This design was run with modified .lib files in place of the original ASAP7 PDK's. Gate delays, capacitances and power were changed (see the excerpt below), so these are not the results of the original ASAP7. The PDK's .lef, .gds and wire RC files are unchanged.

--- src/rtl/fifo_rd_pkg.sv ---
// Shared types and sizing for the FIFO burst reader and its skid buffer.
package fifo_rd_pkg;

    typedef enum logic [1:0] {
        IDLE  = 2'd0,
        DRAIN = 2'd1,
        DONE  = 2'd2
    } rd_state_e;

    localparam int SKID_DEPTH = 2;
    // Wide enough to hold occupancy 0..SKID_DEPTH.
    localparam int CREDW = $clog2(SKID_DEPTH + 1);

endpackage

--- src/rtl/fifo_rd_skid.sv ---
// Two-entry skid buffer between the FIFO read port and the output stream; head entry drives the stream.
// No internal latency beyond the register stage; the caller's credit logic guarantees no push when full.
module fifo_rd_skid
    import fifo_rd_pkg::*;
#(
    parameter int BUSW = 32
) (
    input  logic             clk_i,
    input  logic             rst_i,
    input  logic             push_i,
    input  logic [BUSW-1:0]  push_dat_i,
    input  logic             pop_i,
    output logic             vld_o,
    output logic [BUSW-1:0]  dat_o,
`ifdef FIFO_RD_PARITY_EN
    output logic             par_o,
`endif
    output logic [CREDW-1:0] occ_o
);

    logic [BUSW-1:0]  head_q, head_d;
    logic [BUSW-1:0]  tail_q, tail_d;
    logic [CREDW-1:0] occ_q, occ_d;
`ifdef FIFO_RD_PARITY_EN
    logic             par_q;
`endif

    always_comb begin
        head_d = head_q;
        tail_d = tail_q;
        occ_d  = occ_q;
        case ({push_i, pop_i})
            2'b10: begin
                if (occ_q == '0) head_d = push_dat_i;
                else             tail_d = push_dat_i;
                occ_d = occ_q + 1'b1;
            end
            2'b01: begin
                if (occ_q == CREDW'(SKID_DEPTH)) head_d = tail_q;
                occ_d = occ_q - 1'b1;
            end
            2'b11: begin
                // Occupancy unchanged; the new word lands behind whatever is left.
                if (occ_q == CREDW'(1)) begin
                    head_d = push_dat_i;
                end else begin
                    head_d = tail_q;
                    tail_d = push_dat_i;
                end
            end
            default: ;
        endcase
    end

    always_ff @(posedge clk_i or posedge rst_i) begin
        if (rst_i) begin
            head_q <= '0;
            tail_q <= '0;
            occ_q  <= '0;
`ifdef FIFO_RD_PARITY_EN
            par_q  <= 1'b0;
`endif
        end else begin
            head_q <= head_d;
            tail_q <= tail_d;
            occ_q  <= occ_d;
`ifdef FIFO_RD_PARITY_EN
            par_q  <= ^head_d;
`endif
        end
    end

    assign vld_o = (occ_q != '0);
    assign dat_o = head_q;
    assign occ_o = occ_q;
`ifdef FIFO_RD_PARITY_EN
    assign par_o = par_q;
`endif

endmodule

--- src/rtl/fifo_burst_reader.sv ---
// Drains up to burst_len words from the FIFO and replays them on a valid/ready stream at 1 word/clk.
// First beat 3 clocks after start; m_ready low stalls pulls once the skid is full. Option: FIFO_RD_PARITY_EN.
module fifo_burst_reader
    import fifo_rd_pkg::*;
#(
    parameter int BUSW = 32,
    parameter int LENW = 8
) (
    input  logic            clk,
    input  logic            rst,
    input  logic            start,
    input  logic [LENW-1:0] burst_len,
    input  logic            abort,
    output logic            busy,
    output logic            done,
    output logic [LENW-1:0] words_out,
    output logic            pull,
    input  logic            empty,
    input  logic [BUSW-1:0] dataout,
    output logic            m_valid,
    input  logic            m_ready,
    output logic [BUSW-1:0] m_data
`ifdef FIFO_RD_PARITY_EN
    ,
    output logic            m_parity
`endif
);

    localparam logic [CREDW:0] SKID_FULL = (CREDW + 1)'(SKID_DEPTH);

    rd_state_e        state_q;
    logic [LENW-1:0]  rem_q;
    logic [LENW-1:0]  words_q;
    logic             abort_q;
    logic             inflight_q;

    logic [CREDW-1:0] occ;
    logic [CREDW:0]   fill;
    logic             pop;
    logic             credit;
    logic             abort_l;
    logic             drain_end;

    assign pop     = m_valid & m_ready;
    assign fill    = {1'b0, occ} + {{CREDW{1'b0}}, inflight_q};
    // A pop this cycle frees the slot the word issued now will need two cycles later.
    assign credit  = (fill < SKID_FULL) | ((fill == SKID_FULL) & pop);
    assign abort_l = abort_q | abort;

    assign pull = (state_q == DRAIN) & ~empty & (rem_q != '0) & ~abort_l & credit;
    assign drain_end = ((rem_q == '0) | abort_l) & ~inflight_q & (occ == '0);

    always_ff @(posedge clk or posedge rst) begin
        if (rst) begin
            state_q    <= IDLE;
            rem_q      <= '0;
            words_q    <= '0;
            abort_q    <= 1'b0;
            inflight_q <= 1'b0;
        end else begin
            inflight_q <= pull;
            if (pop && (words_q != '1)) words_q <= words_q + 1'b1;
            case (state_q)
                IDLE: begin
                    abort_q <= 1'b0;
                    if (start) begin
                        rem_q   <= burst_len;
                        words_q <= '0;
                        state_q <= (burst_len == '0) ? DONE : DRAIN;
                    end
                end
                DRAIN: begin
                    if (abort) abort_q <= 1'b1;
                    if (pull)  rem_q   <= rem_q - 1'b1;
                    if (drain_end) state_q <= DONE;
                end
                DONE: begin
                    abort_q <= 1'b0;
                    state_q <= IDLE;
                end
                default: state_q <= IDLE;
            endcase
        end
    end

    assign busy      = (state_q != IDLE);
    assign done      = (state_q == DONE);
    assign words_out = words_q;

    fifo_rd_skid #(.BUSW(BUSW)) u_skid (
        .clk_i      (clk),
        .rst_i      (rst),
        .push_i     (inflight_q),
        .push_dat_i (dataout),
        .pop_i      (pop),
        .vld_o      (m_valid),
        .dat_o      (m_data),
`ifdef FIFO_RD_PARITY_EN
        .par_o      (m_parity),
`endif
        .occ_o      (occ)
    );

endmodule

--- config.mk ---
export PLATFORM = asap7
export DESIGN_NAME = fifo_burst_reader
export DESIGN_NICKNAME = d
export VERILOG_FILES = /design/src/rtl/fifo_rd_pkg.sv /design/src/rtl/fifo_rd_skid.sv /design/src/rtl/fifo_burst_reader.sv
export SDC_FILE = /design/constraint.sdc
export NUM_CORES = 1
export LEC_CHECK = 0
export BC_NLDM_LIB_FILES = /design/modified/asap7sc7p5t_AO_RVT_FF_nldm_211120.lib /design/modified/asap7sc7p5t_INVBUF_RVT_FF_nldm_220122.lib /design/modified/asap7sc7p5t_OA_RVT_FF_nldm_211120.lib /design/modified/asap7sc7p5t_SIMPLE_RVT_FF_nldm_211120.lib /design/modified/asap7sc7p5t_SEQ_RVT_FF_nldm_220123.lib
export BUFFER_PORTS_ARGS = -buffer_cell BUFx2_ASAP7_75t_R
export CORE_ASPECT_RATIO = 1.1
export CORE_MARGIN = 0.75
export CORE_UTILIZATION = 45
export CORNER = BC
export DETAILED_ROUTE_END_ITERATION = 8
export GPL_TIMING_DRIVEN = 0
export MAX_ROUTING_LAYER = M5
export PLACE_DENSITY_LB_ADDON = 0.2
export SYNTH_ARGS = -nofsm -noshare
export SYNTH_HDL_FRONTEND = slang
export SYNTH_HIERARCHICAL = 1
export SYNTH_MINIMUM_KEEP_SIZE = 0
export SYNTH_SLANG_ARGS = --single-unit
--- constraint.sdc ---
# times in ps, capacitances in fF
create_clock -name clk -period 560 [get_ports clk]
set_input_delay 28 -clock clk [delete_from_list [all_inputs] [get_ports clk]]
set_output_delay 28 -clock clk [all_outputs]
set_load 3 [all_outputs]
--- asap7_excerpts/config.mk ---
# Some lines of asap7/config.mk
# A value set with ?= is a default, which the design's own settings replace.
export DONT_USE_CELLS          = *x1p*_ASAP7* *xp*_ASAP7*
export DONT_USE_CELLS          += SDF* ICG*
export IO_PLACER_H             ?= M4
export IO_PLACER_V             ?= M5
export MIN_ROUTING_LAYER       ?= M2
export MIN_CLK_ROUTING_LAYER   ?= M4
export MAX_ROUTING_LAYER       ?= M7
--- asap7_excerpts/tech.lef ---
# Some lines of asap7/lef/asap7_tech_1x_201209.lef
LAYER M1
  TYPE ROUTING ;
  DIRECTION VERTICAL ;
  PITCH 0.036 ;
  WIDTH 0.018 ;
END M1
LAYER M2
  TYPE ROUTING ;
  DIRECTION HORIZONTAL ;
  WIDTH 0.018 ;
  PITCH 0.045 0.036 ;
END M2
LAYER M3
  TYPE ROUTING ;
  DIRECTION VERTICAL ;
  PITCH 0.036 ;
  WIDTH 0.018 ;
END M3
LAYER M4
  TYPE ROUTING ;
  DIRECTION HORIZONTAL ;
  PITCH 0.048 ;
  WIDTH 0.024 ;
END M4
LAYER M5
  TYPE ROUTING ;
  DIRECTION VERTICAL ;
  PITCH 0.048 ;
  WIDTH 0.024 ;
END M5
LAYER M6
  TYPE ROUTING ;
  DIRECTION HORIZONTAL ;
  PITCH 0.064 ;
  WIDTH 0.032 ;
END M6
LAYER M7
  TYPE ROUTING ;
  DIRECTION VERTICAL ;
  PITCH 0.064 ;
  WIDTH 0.032 ;
  TYPE ROUTING ;
  DIRECTION VERTICAL ;
END M7
# Some lines of asap7/lef/asap7sc7p5t_28_R_1x_220121a.lef
SITE asap7sc7p5t
  CLASS CORE ;
  SIZE 0.054 BY 0.270 ;
END asap7sc7p5t
--- asap7_excerpts/setRC.tcl ---
# Some lines of asap7/setRC.tcl
# kohm/um and fF/um, for estimates until the routed wires are extracted.
set_layer_rc -layer M2 -resistance 4.62311E-02 -capacitance 1.84542E-01
set_layer_rc -layer M3 -resistance 3.63251E-02 -capacitance 1.53955E-01
set_layer_rc -layer M4 -resistance 2.03083E-02 -capacitance 1.89434E-01
set_layer_rc -layer M5 -resistance 1.93005E-02 -capacitance 1.71593E-01
set_layer_rc -layer M6 -resistance 1.18619E-02 -capacitance 1.76146E-01
set_layer_rc -layer M7 -resistance 1.25311E-02 -capacitance 1.47030E-01
set_wire_rc -signal -resistance 3.23151E-02 -capacitance 1.73323E-01
set_wire_rc -clock -resistance 5.13971E-02 -capacitance 1.44549E-01
--- asap7_excerpts/modified/cells.lib ---
/* modified .lib (not the original values) */
/* An excerpt, not the whole library; the values are the modified ones that the flow read. Cells:
   for some kinds of gate, the type with the most total area after synthesis of the first run. It
   also covers part of the worst setup path after synthesis of the first run. Some of that path's
   arcs have their delay table, with only the index points near the path's slews and loads. Of an
   arc's conditions, only those that set its delay on the path are kept. Further tables are
   examples, with their first few index points only. Units and nominal conditions, the same in each
   file, are given once. Everything else is left out. */
/* /design/modified/asap7sc7p5t_AO_RVT_FF_nldm_211120.lib (modified) */
library (asap7sc7p5t_AO_RVT_FF_nldm_211120) {
  delay_model : table_lookup;
  capacitive_load_unit (1,ff);
  leakage_power_unit : "1pW";
  time_unit : "1ps";
  voltage_unit : "1V";
  input_threshold_pct_fall : 50;
  input_threshold_pct_rise : 50;
  nom_voltage : 0.77;
  output_threshold_pct_fall : 50;
  output_threshold_pct_rise : 50;
  slew_lower_threshold_pct_fall : 10;
  slew_lower_threshold_pct_rise : 10;
  slew_upper_threshold_pct_fall : 90;
  slew_upper_threshold_pct_rise : 90;
  lu_table_template (delay_template_7x7_x1) {
    variable_1 : input_net_transition;
    variable_2 : total_output_net_capacitance;
  }
  cell (AO21x1_ASAP7_75t_R) {
    area : 0.08748;
    pin (Y) {
      direction : output;
      function : "(A1 * A2) + (B)";
      timing () {
        related_pin : "A2";
        timing_sense : positive_unate;
        timing_type : combinational;
        cell_fall (delay_template_7x7_x1) {
          index_1 ("10, 20, 40");
          index_2 ("0.72, 1.44");
          values ( \
            "30.3854, 34.7965", \
            "35.6814, 40.1543", \
            "43.1874, 47.7886" \
          );
        }
      }
    }
    pin (A1) {
      direction : input;
      capacitance : 0.725409;
    }
    pin (A2) {
      direction : input;
      capacitance : 0.741982;
    }
    pin (B) {
      direction : input;
      capacitance : 0.742322;
    }
  }
  cell (AO21x2_ASAP7_75t_R) {
    area : 0.10206;
    leakage_power () {
      value : 89.6222;
    }
    pin (Y) {
      direction : output;
      function : "(A1 * A2) + (B)";
    }
    pin (A1) {
      direction : input;
      capacitance : 0.724973;
    }
    pin (A2) {
      direction : input;
      capacitance : 0.743603;
    }
    pin (B) {
      direction : input;
      capacitance : 0.743899;
    }
  }
}
/* /design/modified/asap7sc7p5t_INVBUF_RVT_FF_nldm_220122.lib (modified) */
library (asap7sc7p5t_INVBUF_RVT_FF_nldm_211120) {
  lu_table_template (delay_template_7x7_x1) {
    variable_1 : input_net_transition;
    variable_2 : total_output_net_capacitance;
  }
  cell (BUFx4f_ASAP7_75t_R) {
    area : 0.11664;
    pin (Y) {
      direction : output;
      function : "A";
      timing () {
        related_pin : "A";
        timing_sense : positive_unate;
        timing_type : combinational;
        cell_rise (delay_template_7x7_x1) {
          index_1 ("10, 20, 40");
          index_2 ("2.88, 5.76");
          values ( \
            "21.6462, 25.2268", \
            "25.7611, 29.3514", \
            "31.2596, 34.9672" \
          );
        }
      }
    }
    pin (A) {
      direction : input;
      capacitance : 0.850161;
    }
  }
  cell (BUFx6f_ASAP7_75t_R) {
    area : 0.1458;
    leakage_power () {
      value : 101.763;
    }
    pin (Y) {
      direction : output;
      function : "A";
    }
    pin (A) {
      direction : input;
      capacitance : 1.03986;
    }
  }
  cell (INVx1_ASAP7_75t_R) {
    area : 0.04374;
    leakage_power () {
      value : 24.136;
    }
    pin (Y) {
      direction : output;
      function : "!A";
      timing () {
        related_pin : "A";
        timing_sense : negative_unate;
        timing_type : combinational;
        cell_fall (delay_template_7x7_x1) {
          index_1 ("40, 80, 160");
          index_2 ("0.72, 1.44, 2.88");
          values ( \
            "17.954, 24.9921, 35.8931", \
            "22.2837, 31.728, 46.1203", \
            "26.9641, 39.5614, 58.8728" \
          );
        }
      }
    }
    pin (A) {
      direction : input;
      capacitance : 0.717902;
    }
  }
}
/* /design/modified/asap7sc7p5t_OA_RVT_FF_nldm_211120.lib (modified) */
library (asap7sc7p5t_OA_RVT_FF_nldm_211120) {
  lu_table_template (delay_template_7x7_x1) {
    variable_1 : input_net_transition;
    variable_2 : total_output_net_capacitance;
  }
  power_lut_template (power_template_7x7_x1) {
    variable_1 : input_transition_time;
    variable_2 : total_output_net_capacitance;
  }
  cell (OA21x2_ASAP7_75t_R) {
    area : 0.10206;
    pin (Y) {
      direction : output;
      function : "(A1 * B) + (A2 * B)";
      timing () {
        related_pin : "B";
        timing_sense : positive_unate;
        timing_type : combinational;
        when : "(A1 * !A2)";
        cell_rise (delay_template_7x7_x1) {
          index_1 ("20, 40");
          index_2 ("1.44, 2.88");
          values ( \
            "30.8585, 35.008", \
            "35.3922, 39.6499" \
          );
        }
      }
    }
    pin (A1) {
      direction : input;
      capacitance : 0.680193;
    }
    pin (A2) {
      direction : input;
      capacitance : 0.713339;
    }
    pin (B) {
      direction : input;
      capacitance : 0.699953;
    }
  }
  cell (OA22x2_ASAP7_75t_R) {
    area : 0.1458;
    leakage_power () {
      value : 69.4251;
    }
    pin (Y) {
      direction : output;
      function : "(A1 * B1) + (A1 * B2) + (A2 * B1) + (A2 * B2)";
      internal_power () {
        related_pin : "B2";
        when : "(!A1 * A2 * !B1)";
        rise_power (power_template_7x7_x1) {
          index_1 ("5, 10");
          index_2 ("1.44, 2.88");
          values ( \
            "0.272704, 0.284674", \
            "0.26541, 0.276907" \
          );
        }
      }
    }
    pin (A1) {
      direction : input;
      capacitance : 0.671895;
    }
    pin (A2) {
      direction : input;
      capacitance : 0.71455;
    }
    pin (B1) {
      direction : input;
      capacitance : 0.619523;
    }
    pin (B2) {
      direction : input;
      capacitance : 0.680027;
    }
  }
}
/* /design/modified/asap7sc7p5t_SIMPLE_RVT_FF_nldm_211120.lib (modified) */
library (asap7sc7p5t_SIMPLE_RVT_FF_nldm_250407) {
  lu_table_template (delay_template_7x7) {
    variable_1 : input_net_transition;
    variable_2 : total_output_net_capacitance;
  }
  power_lut_template (power_template_7x7) {
    variable_1 : input_transition_time;
    variable_2 : total_output_net_capacitance;
  }
  cell (AND3x1_ASAP7_75t_R) {
    area : 0.08748;
    cell_leakage_power : 39.979;
    leakage_power () {
      value : 39.979;
    }
    pin (Y) {
      direction : output;
      function : "(A * B * C)";
      timing () {
        related_pin : "A";
        timing_sense : positive_unate;
        timing_type : combinational;
        cell_rise (delay_template_7x7) {
          index_1 ("5, 10");
          index_2 ("0.72, 1.44, 2.88");
          values ( \
            "21.4861, 24.9781, 30.941", \
            "23.199, 26.6716, 32.6252" \
          );
        }
      }
    }
    pin (A) {
      direction : input;
      capacitance : 0.509591;
    }
    pin (B) {
      direction : input;
      capacitance : 0.477709;
    }
    pin (C) {
      direction : input;
      capacitance : 0.503425;
    }
  }
  cell (NAND2x1_ASAP7_75t_R) {
    area : 0.08748;
    cell_leakage_power : 41.623;
    leakage_power () {
      value : 41.623;
    }
    pin (Y) {
      direction : output;
      function : "(!A) + (!B)";
      timing () {
        related_pin : "B";
        timing_sense : negative_unate;
        timing_type : combinational;
        cell_fall (delay_template_7x7) {
          index_1 ("10, 20");
          index_2 ("1.44, 2.88, 5.76, 11.52");
          values ( \
            "12.875, 17.7062, 27.0638, 45.6712", \
            "15.9339, 22.1181, 31.9605, 50.5762" \
          );
        }
      }
      internal_power () {
        related_pin : "B";
        rise_power (power_template_7x7) {
          index_1 ("5, 10, 20");
          index_2 ("0.72, 1.44, 2.88");
          values ( \
            "0.341869, 0.373774, 0.402966", \
            "0.311805, 0.339486, 0.371682", \
            "0.301176, 0.317736, 0.339951" \
          );
        }
      }
    }
    pin (A) {
      direction : input;
      capacitance : 0.895553;
    }
    pin (B) {
      direction : input;
      capacitance : 0.896856;
    }
  }
  cell (NOR2x1_ASAP7_75t_R) {
    area : 0.08748;
    cell_leakage_power : 19.7253;
    leakage_power () {
      value : 19.7253;
    }
    pin (Y) {
      direction : output;
      function : "(!A * !B)";
      timing () {
        related_pin : "A";
        timing_sense : negative_unate;
        timing_type : combinational;
        cell_rise (delay_template_7x7) {
          index_1 ("5, 10, 20");
          index_2 ("0.72, 1.44");
          values ( \
            "9.26698, 11.8471", \
            "10.9315, 13.594", \
            "13.076, 16.2504" \
          );
        }
      }
    }
    pin (A) {
      direction : input;
      capacitance : 1.07855;
    }
    pin (B) {
      direction : input;
      capacitance : 1.09315;
    }
  }
  cell (OR3x1_ASAP7_75t_R) {
    area : 0.08748;
    cell_leakage_power : 37.8595;
    leakage_power () {
      value : 37.8595;
    }
    pin (Y) {
      direction : output;
      function : "(A) + (B) + (C)";
      timing () {
        related_pin : "A";
        timing_sense : positive_unate;
        timing_type : combinational;
        cell_rise (delay_template_7x7) {
          index_1 ("5, 10, 20");
          index_2 ("0.72, 1.44, 2.88");
          values ( \
            "16.8755, 20.3917, 26.9822", \
            "19.2528, 22.7734, 29.3766", \
            "22.5, 26.0713, 32.7649" \
          );
        }
      }
    }
    pin (A) {
      direction : input;
      capacitance : 0.679843;
    }
    pin (B) {
      direction : input;
      capacitance : 0.637714;
    }
    pin (C) {
      direction : input;
      capacitance : 0.672119;
    }
  }
  cell (TIEHIx1_ASAP7_75t_R) {
    area : 0.04374;
    cell_leakage_power : 0.432423;
    leakage_power () {
      value : 0.432423;
    }
    pin (H) {
      direction : output;
      function : "1";
    }
  }
  cell (XNOR2x2_ASAP7_75t_R) {
    area : 0.16038;
    cell_leakage_power : 75.6389;
    leakage_power () {
      value : 75.6389;
    }
    pin (Y) {
      direction : output;
      function : "(A * B) + (!A * !B)";
    }
    pin (A) {
      direction : input;
      capacitance : 1.21211;
    }
    pin (B) {
      direction : input;
      capacitance : 1.13606;
    }
  }
  cell (XOR2x2_ASAP7_75t_R) {
    area : 0.16038;
    pin (Y) {
      direction : output;
      function : "(A * !B) + (!A * B)";
      timing () {
        related_pin : "B";
        timing_sense : positive_unate;
        timing_type : combinational;
        when : "!A";
        cell_fall (delay_template_7x7) {
          index_1 ("10, 20");
          index_2 ("1.44, 2.88");
          values ( \
            "28.9475, 32.6821", \
            "32.3248, 36.0564" \
          );
        }
      }
    }
    pin (A) {
      direction : input;
      capacitance : 1.11533;
    }
    pin (B) {
      direction : input;
      capacitance : 1.21155;
    }
  }
}
/* /design/modified/asap7sc7p5t_SEQ_RVT_FF_nldm_220123.lib (modified) */
library (asap7sc7p5t_SEQ_RVT_FF_nldm_220123) {
  lu_table_template (delay_template_7x7) {
    variable_1 : input_net_transition;
    variable_2 : total_output_net_capacitance;
  }
  power_lut_template (passive_power_template_7x1) {
    variable_1 : input_transition_time;
  }
  cell (DFFASRHQNx1_ASAP7_75t_R) {
    area : 0.37908;
    leakage_power () {
      value : 76.2684;
    }
    pin (QN) {
      direction : output;
      function : "IQN";
      timing () {
        related_pin : "CLK";
        timing_sense : non_unate;
        timing_type : rising_edge;
        cell_rise (delay_template_7x7) {
          index_1 ("5, 10, 20");
          index_2 ("0.72, 1.44");
          values ( \
            "69.824, 76.4993", \
            "72.6875, 79.3819", \
            "77.8053, 84.5004" \
          );
        }
      }
    }
    pin (CLK) {
      direction : input;
      capacitance : 0.39749;
      internal_power () {
        when : "(!D * !RESETN * !SETN * !QN)";
        rise_power (passive_power_template_7x1) {
          index_1 ("5, 10");
          values ( \
            "0.331155, 0.326363" \
          );
        }
      }
    }
    pin (D) {
      direction : input;
      capacitance : 0.492509;
    }
    pin (RESETN) {
      direction : input;
      capacitance : 0.634298;
    }
    pin (SETN) {
      direction : input;
      capacitance : 0.919923;
    }
    ff (IQN,IQNN) {
      clear : "!SETN";
      clocked_on : "CLK";
      next_state : "!D";
      preset : "!RESETN";
    }
  }
}
Results with the modified .lib:
# Use of the excerpt's cells after synthesis of the first run
[synth_cell_usage]
columns = ["cell_type", "n", "area_um2"]
rows = [
  ["DFFASRHQNx1", 86, 32.601],
  ["NAND2x1", 73, 6.386],
  ["OA22x2", 32, 4.666],
  ["OA21x2", 36, 3.674],
  ["AO21x2", 30, 3.062],
  ["INVx1", 53, 2.318],
  ["BUFx6f", 8, 1.166],
  ["AO21x1", 11, 0.962],
  ["AND3x1", 10, 0.875],
  ["NOR2x1", 10, 0.875],
  ["OR3x1", 10, 0.875],
  ["XNOR2x2", 5, 0.802],
  ["BUFx4f", 4, 0.467],
  ["XOR2x2", 1, 0.160],
  ["TIEHIx1", 2, 0.087],
  ["types not in the excerpt (29)", 121, 13.764],
  ["all cells", 492, 72.740],
]

# Worst setup path after synthesis of the first run, arc by arc
# No wires, ideal clock.
[synth_launch]
kind = "register to register"
launch_clk_at_ps = 0.0
[synth_path_arcs]
columns = ["cell_type", "pins", "edges", "in_slew_ps", "fanout", "load_fF", "cell_delay_ps"]
rows = [
  ["DFFASRHQNx1", "CLK to QN", "rise to rise", 0.0, 1, 0.85, 68.2],
  ["BUFx4f", "A to Y", "rise to rise", 27.1, 5, 5.72, 31.3],
  ["NAND2x1", "B to Y", "rise to fall", 19.1, 2, 3.87, 25.1],
  ["NAND2x1", "A to Y", "fall to rise", 35.4, 5, 3.82, 41.9],
  ["INVx1", "A to Y", "rise to fall", 52.6, 2, 1.64, 28.8],
  ["BUFx6f", "A to Y", "fall to fall", 36.6, 10, 7.84, 35.6],
  ["XOR2x2", "B to Y", "fall to fall", 17.3, 2, 1.77, 32.3],
  ["AO21x1", "A2 to Y", "fall to fall", 13.6, 1, 1.04, 34.3],
  ["BUFx6f", "A to Y", "fall to fall", 18.3, 10, 12.21, 32.1],
  ["BUFx12f", "A to Y", "fall to fall", 21.8, 10, 8.97, 28.5],
  ["NAND2x1", "B to Y", "fall to rise", 13.3, 1, 0.70, 13.5],
  ["OA21x2", "B to Y", "rise to rise", 26.8, 1, 0.49, 29.6],
]
[synth_capture]
arrival_time_ps = 401.1
required_time_ps = 531.7
path_slack_ps = 130.6

Results with the modified .lib:
==> impl_results.md, run 1 <==
* Async SR Flop Fraction at 100%
* RSZ-0062 raised after global routing: no
* Final hold viol count at 0
* Global-route wire length before repair at 2560 um
* Reg2reg end: u_skid/tail_q[29]
* Final setup fails at 0
* I/O Buffers at 89
* Drt pass-1 iters at 4
* Biggest area consumer among synthesized cells: DFFASRHQNx1
* Status: finished, final reports clean
* RR Startpoint: u_skid/occ_o[0]
* Max Cap Viol at 0
* Gate count of the mapped netlist at 492
* Final nets at 794
* Worst VDD drop at 0.00284 V
* DRC at 0
* Die area at 202 um2
* Vias/cell at 6.51
* Commonest non-fill, non-tap cell in the layout: BUFx2
* Max Slew Vio Count at 0
* GRT Total Usage at 12.8%
* Vias in the first global route at 5473
* Final wirelength at 1550 um
* Cts hold-fix bufs at 70
* Top post-synthesis cells by area: DFFASRHQNx1 45%, NAND2x1 8.8%, OA22x2 6.4%, OA211x2 5.9%, OA21x2 5.1%
* R2R Setup Slk at 107 ps
* Mean Syn Cell Area at 0.148 um2
* 1st-iter DRT viols at 127
* Critical Path Sink Type: primary output
* # diodes at 0
* Setup bufs post-CTS at 0
* Final Util at 58.5%
* Max Freq at 1.94 GHz
* Worst r2r path cells at 11
* HPWL Detailed at 1090 um
* Average wire per standard cell at 1.83 um
* Num rows at 49
* Synth top area share at 44.8%
* Clock Path Buffers at 2
* Main synth FF type: DFFASRHQNx1
* Share of cells above drive strength 1 at 52.2%
* Commonest non-fill, non-tap cells in the layout: 176 x BUFx2, 86 x DFFASRHQNx1, 86 x TIEHIx1
* Die H at 14.8 um
* Worst skew pair latency at 73 ps
* Root Driver: BUFx4
* Largest net degree at the start of global routing at 26
* Worst Tran Pin Value at 206 ps
* Worst-path maximum fanout at 11
* Grt ovf at 0
* Initial core utilization at 45.5%
* Final GP Congestion at 0.581
* Setup_tns at 0 ps
* Leakage power at 0.0230 uW
* Setup Skew at 3.27 ps
* Resized Gates After CTS at 0
* Die Width at 13.6 um
* PD cells at 15500 nW/um2
* Io pins at 90
* Final period util at 92.0%
* Flops & latches, synth at 86
* Slew margin rel. at 35.6%
* TritonCTS clock tree: built
* Detail Route Antenna Nets at 0
* CORE AREA at 160 um2
* Hold Path Class: in2async
* Synth warnings at 33
* CP Launch Type: flip-flop
* Via count at 5543
* Fin crit period at 515 ps
* Critical path arrival at 487 ps
* Sequential area share after synthesis at 44.8%
* WS Path Type: reg2out
* Clk slew on worst S/H paths at 25 ps
* Clock Sinks at 86
* Yosys cell types at 44
* Required time worst endpoint at 532 ps
* Area growth syn-to-layout at 28.7%
* Htree depth at 3
* CTS Buf Count at 9
* Mapped cell area at 72.7 um2
## critical path: stages, from the launching register on
cell and delay, ps:
DFFASRHQNx1 81, BUFx4f 35, INVx3 27, BUFx2 49, AO21x1 48, AOI221x1 44, NAND2x1 62, INVx2 25
BUFx2 38
## registers in the layout, summed over array words and instances, names as in the netlist
signal and flops:
words_out 8, abort_q 1, u_skid/dat_o 32, u_skid/tail_q 32, state_q 2, u_skid/occ_o 2, rem_q 8, inflight_q 1
## where the power goes
group	internal, uW	switching, uW	total [uW]
sequential	388	61.7	450
clock	81.9	66.3	148
combinational	495	362	858
total	965	490	1460
## kinds of logic after synthesis
group,synth area share [%]
flip-flops,44.8
AO/OA/AOI/OAI,27.6
AND/OR/NAND/NOR,16.0
XOR/XNOR,1.32
other,0.120
buffers and inverters,10.1
## Yosys cell counts (all sizes together) (2+ instances only)
| cell | n |
|---|---|
| INV | 60 |
| DFFASRHQN | 86 |
| TIEHI | 2 |
| OR4 | 2 |
| OR2 | 6 |
| AO222 | 2 |
| AO21 | 41 |
| AND5 | 2 |
| OR3 | 10 |
| NOR2 | 10 |
| XNOR2 | 5 |
| OA22 | 32 |
| AOI21 | 4 |
| AND3 | 10 |
| AOI211 | 4 |
| OA21 | 36 |
| AND4 | 4 |
| NAND2 | 73 |
| AO221 | 3 |
| AND2 | 9 |
| OA211 | 37 |
| OA31 | 2 |
| BUF | 42 |
## how the worst max path moves through the flow
stage                    startpoint                end  slack, ps  cells after the start
floorplan           u_skid/occ_o[0]   u_skid/tail_q[0]        131                     11
global placement    u_skid/occ_o[0]  u_skid/tail_q[25]        112                     11
detailed placement  u_skid/occ_o[0]  u_skid/tail_q[18]        108                     11
CTS                 u_skid/occ_o[0]               pull         39                      8
global route        u_skid/occ_o[0]               pull         19                      8
finish              u_skid/occ_o[0]               pull         45                      8
## layer usage
layer	part of all wire [%]	track usage (%)	wire length (um)	up-vias
M5	3.2	3.24	50	0
M7	0	-	0	-
M3	50	19.8	773	310
M4	7.9	1.77	122	63
M6	0	-	0	0
M1	-	-	-	2107
M2	39	23.3	607	3063
## layout make-up
| type | count | area (um2) |
|---|---|---|
| Buffer | 42 | 4.59 |
| Clock buffer | 16 | 2.13 |
| Fill cell | 843 | 66.4 |
| Inverter | 60 | 2.78 |
| Multi-Input combinational cell | 302 | 32.7 |
| Sequential cell | 86 | 32.6 |
| Tap cell | 98 | 2.86 |
| Tie cell | 86 | 3.76 |
| Timing Repair Buffer | 161 | 12.2 |
## through the flow
step / total power, uW / cell area, um2 / cells / hold WS, ps / setup WS [ps]
floorplan: 1180 / 76.4 / 576 / 33.7 / 131
global placement: 1290 / 85.8 / 763 / 55.5 / 112
detailed placement: 1300 / 86.4 / 765 / 49.2 / 108
CTS: 1460 / 93.6 / 851 / 0.923 / 39.4
global route: 1510 / 93.6 / 851 / 1.73 / 19.2
finish: 1460 / 93.6 / 851 / 2.50 / 44.9
Power figures use the tool's default switching activity.
==> run 2, diff against run 1 <==
Settings changed: CORE_MARGIN 0.75 to 1.
Results with the modified .lib:
==> run 2 against run 1 <==
Clock skew grew 0.24 ps. Combinational power hardly changed. Cell area about the same. Non-clock buffer count up 1. Flip-flop and latch count unchanged. Sequential power hardly changed. Critical endpoint unchanged.
==> impl_results.md, run 2 (synthesized netlist as in run 1, its figures left out) <==
* HPWL Detailed at 1110 um (+2.2%)
* Htree depth at 3 (unchanged)
* Die Width at 14.1 um (+3.7%)
* Vias/cell at 6.52 (about the same)
* Status: finished, final reports clean
* Resized Gates After CTS at 0 (unchanged)
* Critical Path Sink Type: primary output
* TritonCTS clock tree: built
* Io pins at 90 (unchanged)
* GRT Total Usage at 12.1% (-0.69 points)
* I/O Buffers at 89 (unchanged)
* Final nets at 795 (+0.13%)
* PD cells at 15500 nW/um2 (-0.24%)
* CP Launch Type: flip-flop
* Fill count at 861 (+2.1%)
* Max Cap Viol at 0 (unchanged)
* # diodes at 0 (unchanged)
* Worst-path maximum fanout at 11 (unchanged)
* Worst r2r path cells at 11 (unchanged)
* Average wire per standard cell at 1.85 um (+1.3%)
* Area growth syn-to-layout at 28.7% (about the same)
* Max Freq at 1.92 GHz (-1.1%)
* Hold Path Class: in2reg
* Setup bufs post-CTS at 0 (unchanged)
* Final hold viol count at 0 (unchanged)
* R2R Setup Slk at 105 ps (-2 ps)
* Detail Route Antenna Nets at 0 (unchanged)
* Root Driver: BUFx4
* Final GP Congestion at 0.567 (-2.4%)
* Worst Setup Slack, final at 39.4 ps (-5.48 ps)
* Final Util at 58.5% (about the same)
* Largest net degree at the start of global routing at 27 (+3.8%)
* Via count at 5552 (+0.16%)
* Final setup fails at 0 (unchanged)
* Grt ovf at 0 (unchanged)
* Worst VDD drop at 0.00320 V (+13%)
* Clk slew on worst S/H paths at 27 ps (about the same)
* 1st-iter DRT viols at 185 (+46%)
* Worst Tran Pin Value at 205 ps (-0.798 ps)
* Hold depth at 4
* Clock Path Buffers at 2 (unchanged)
* Commonest non-fill, non-tap cell in the layout: BUFx2
* Worst skew pair latency at 74 ps (about the same)
* WS Path Type: reg2out
* Share of cells above drive strength 1 at 52.3% (+0.063 points)
* Fin crit period at 521 ps (+5.48 ps)
* Setup_tns at 0 ps (unchanged)
* Final period util at 93.0% (+0.98 points)
* Cts hold-fix bufs at 70 (unchanged)
* Required time worst endpoint at 532 ps (about the same)
* Final hold slack at 6.18 ps (+3.68 ps)
* Setup Skew at 3.51 ps (+0.241 ps)
* Drt pass-1 iters at 3 (-1)
* Initial core utilization at 45.5% (unchanged)
* DRC at 0 (unchanged)
* Max Slew Vio Count at 0 (unchanged)
* Commonest non-fill, non-tap cells in the layout: 174 x BUFx2, 86 x DFFASRHQNx1, 86 x TIEHIx1
* Global-route wire length before repair at 2570 um (+0.51%)
* CTS Buf Count at 9 (unchanged)
* Final Cell Area at 93.6 um2 (about the same)
* Vias in the first global route at 5486 (+0.24%)
* Slew margin rel. at 35.9% (+0.25 points)
* Final wirelength at 1580 um (+1.4%)
* Placed cell area at 86.4 um2 (unchanged)
* Leakage power at 0.0230 uW (about the same)
* RSZ-0062 raised after global routing: no
* CORE AREA at 160 um2 (unchanged)
* Critical path arrival at 493 ps (+5 ps)
* Die area at 217 um2 (+7.2%)
* Placement Setup Slack at 107 ps (-1.12 ps)
* Num rows at 49 (unchanged)
* Clock Sinks at 86 (unchanged)
* Die H at 15.3 um (+3.4%)
==> run 2: changes by cell type in the layout (fill, tap and decap cells not counted) <==
cell and change:
BUFx4f +2, BUFx12 -1, INVx2 +1, BUFx2 -2, INVx3 +1
==> run 2: layout make-up <==
cell class / instances / area, um2 / area share, %
inverters: 60 / 2.78 / 2.97
multi-input cells: 302 / 32.7 / 34.9
clock inverters: 2 / 0.131 / 0.140
clock buffers: 14 / 1.91 / 2.04
flip-flops and latches: 86 / 32.6 / 34.8
tie cells: 86 / 3.76 / 4.02
repair buffers: 162 / 12.3 / 13.1
well taps: 98 / 2.86 / 3.05
plain buffers: 42 / 4.59 / 4.91
==> run 2: metal layers <==
layer | vias up | GRT usage (%) | wire (um) | share of wire (%)
M2 | 3079 | 20.7 | 601 | 38
M5 | 0 | 3.32 | 61 | 3.9
M3 | 301 | 19.1 | 788 | 50
M4 | 63 | 2.07 | 124 | 7.9
M6 | 0 | - | 0 | 0
M7 | - | - | 0 | 0
M1 | 2109 | - | - | -
==> run 2: metrics by stage <==
stage | cells | total power [uW]
floorplan | 576 | 1180
global placement | 763 | 1300
detailed placement | 765 | 1300
CTS | 851 | 1460
global route | 852 | 1500
finish | 852 | 1450
==> run 2: worst max-delay path, stage by stage, from the launching register on <==
cell	delay, ps
DFFASRHQNx1	82
BUFx4f	35
INVx3	26
BUFx2	49
AO21x1	49
AOI221x1	46
NAND2x1	64
INVx2	25
BUFx2	38
==> run 2: path summary, 6_finish.rpt <==
path	endpoint	start
max in group asynchronous	u_skid/dat_o[16]	rst
min in group asynchronous	u_skid/dat_o[29]	rst
max	pull	u_skid/occ_o[0]
min	state_q[1]	start
min reg2reg	u_skid/tail_q[9]	u_skid/tail_q[9]
max reg2reg	u_skid/tail_q[8]	u_skid/occ_o[0]
==> run 2: power by group <==
group | switching (uW) | internal (uW) | total [uW]
clock network | 69.4 | 74.3 | 144
registers | 61.5 | 388 | 449
logic | 363 | 496 | 859
total | 494 | 958 | 1450
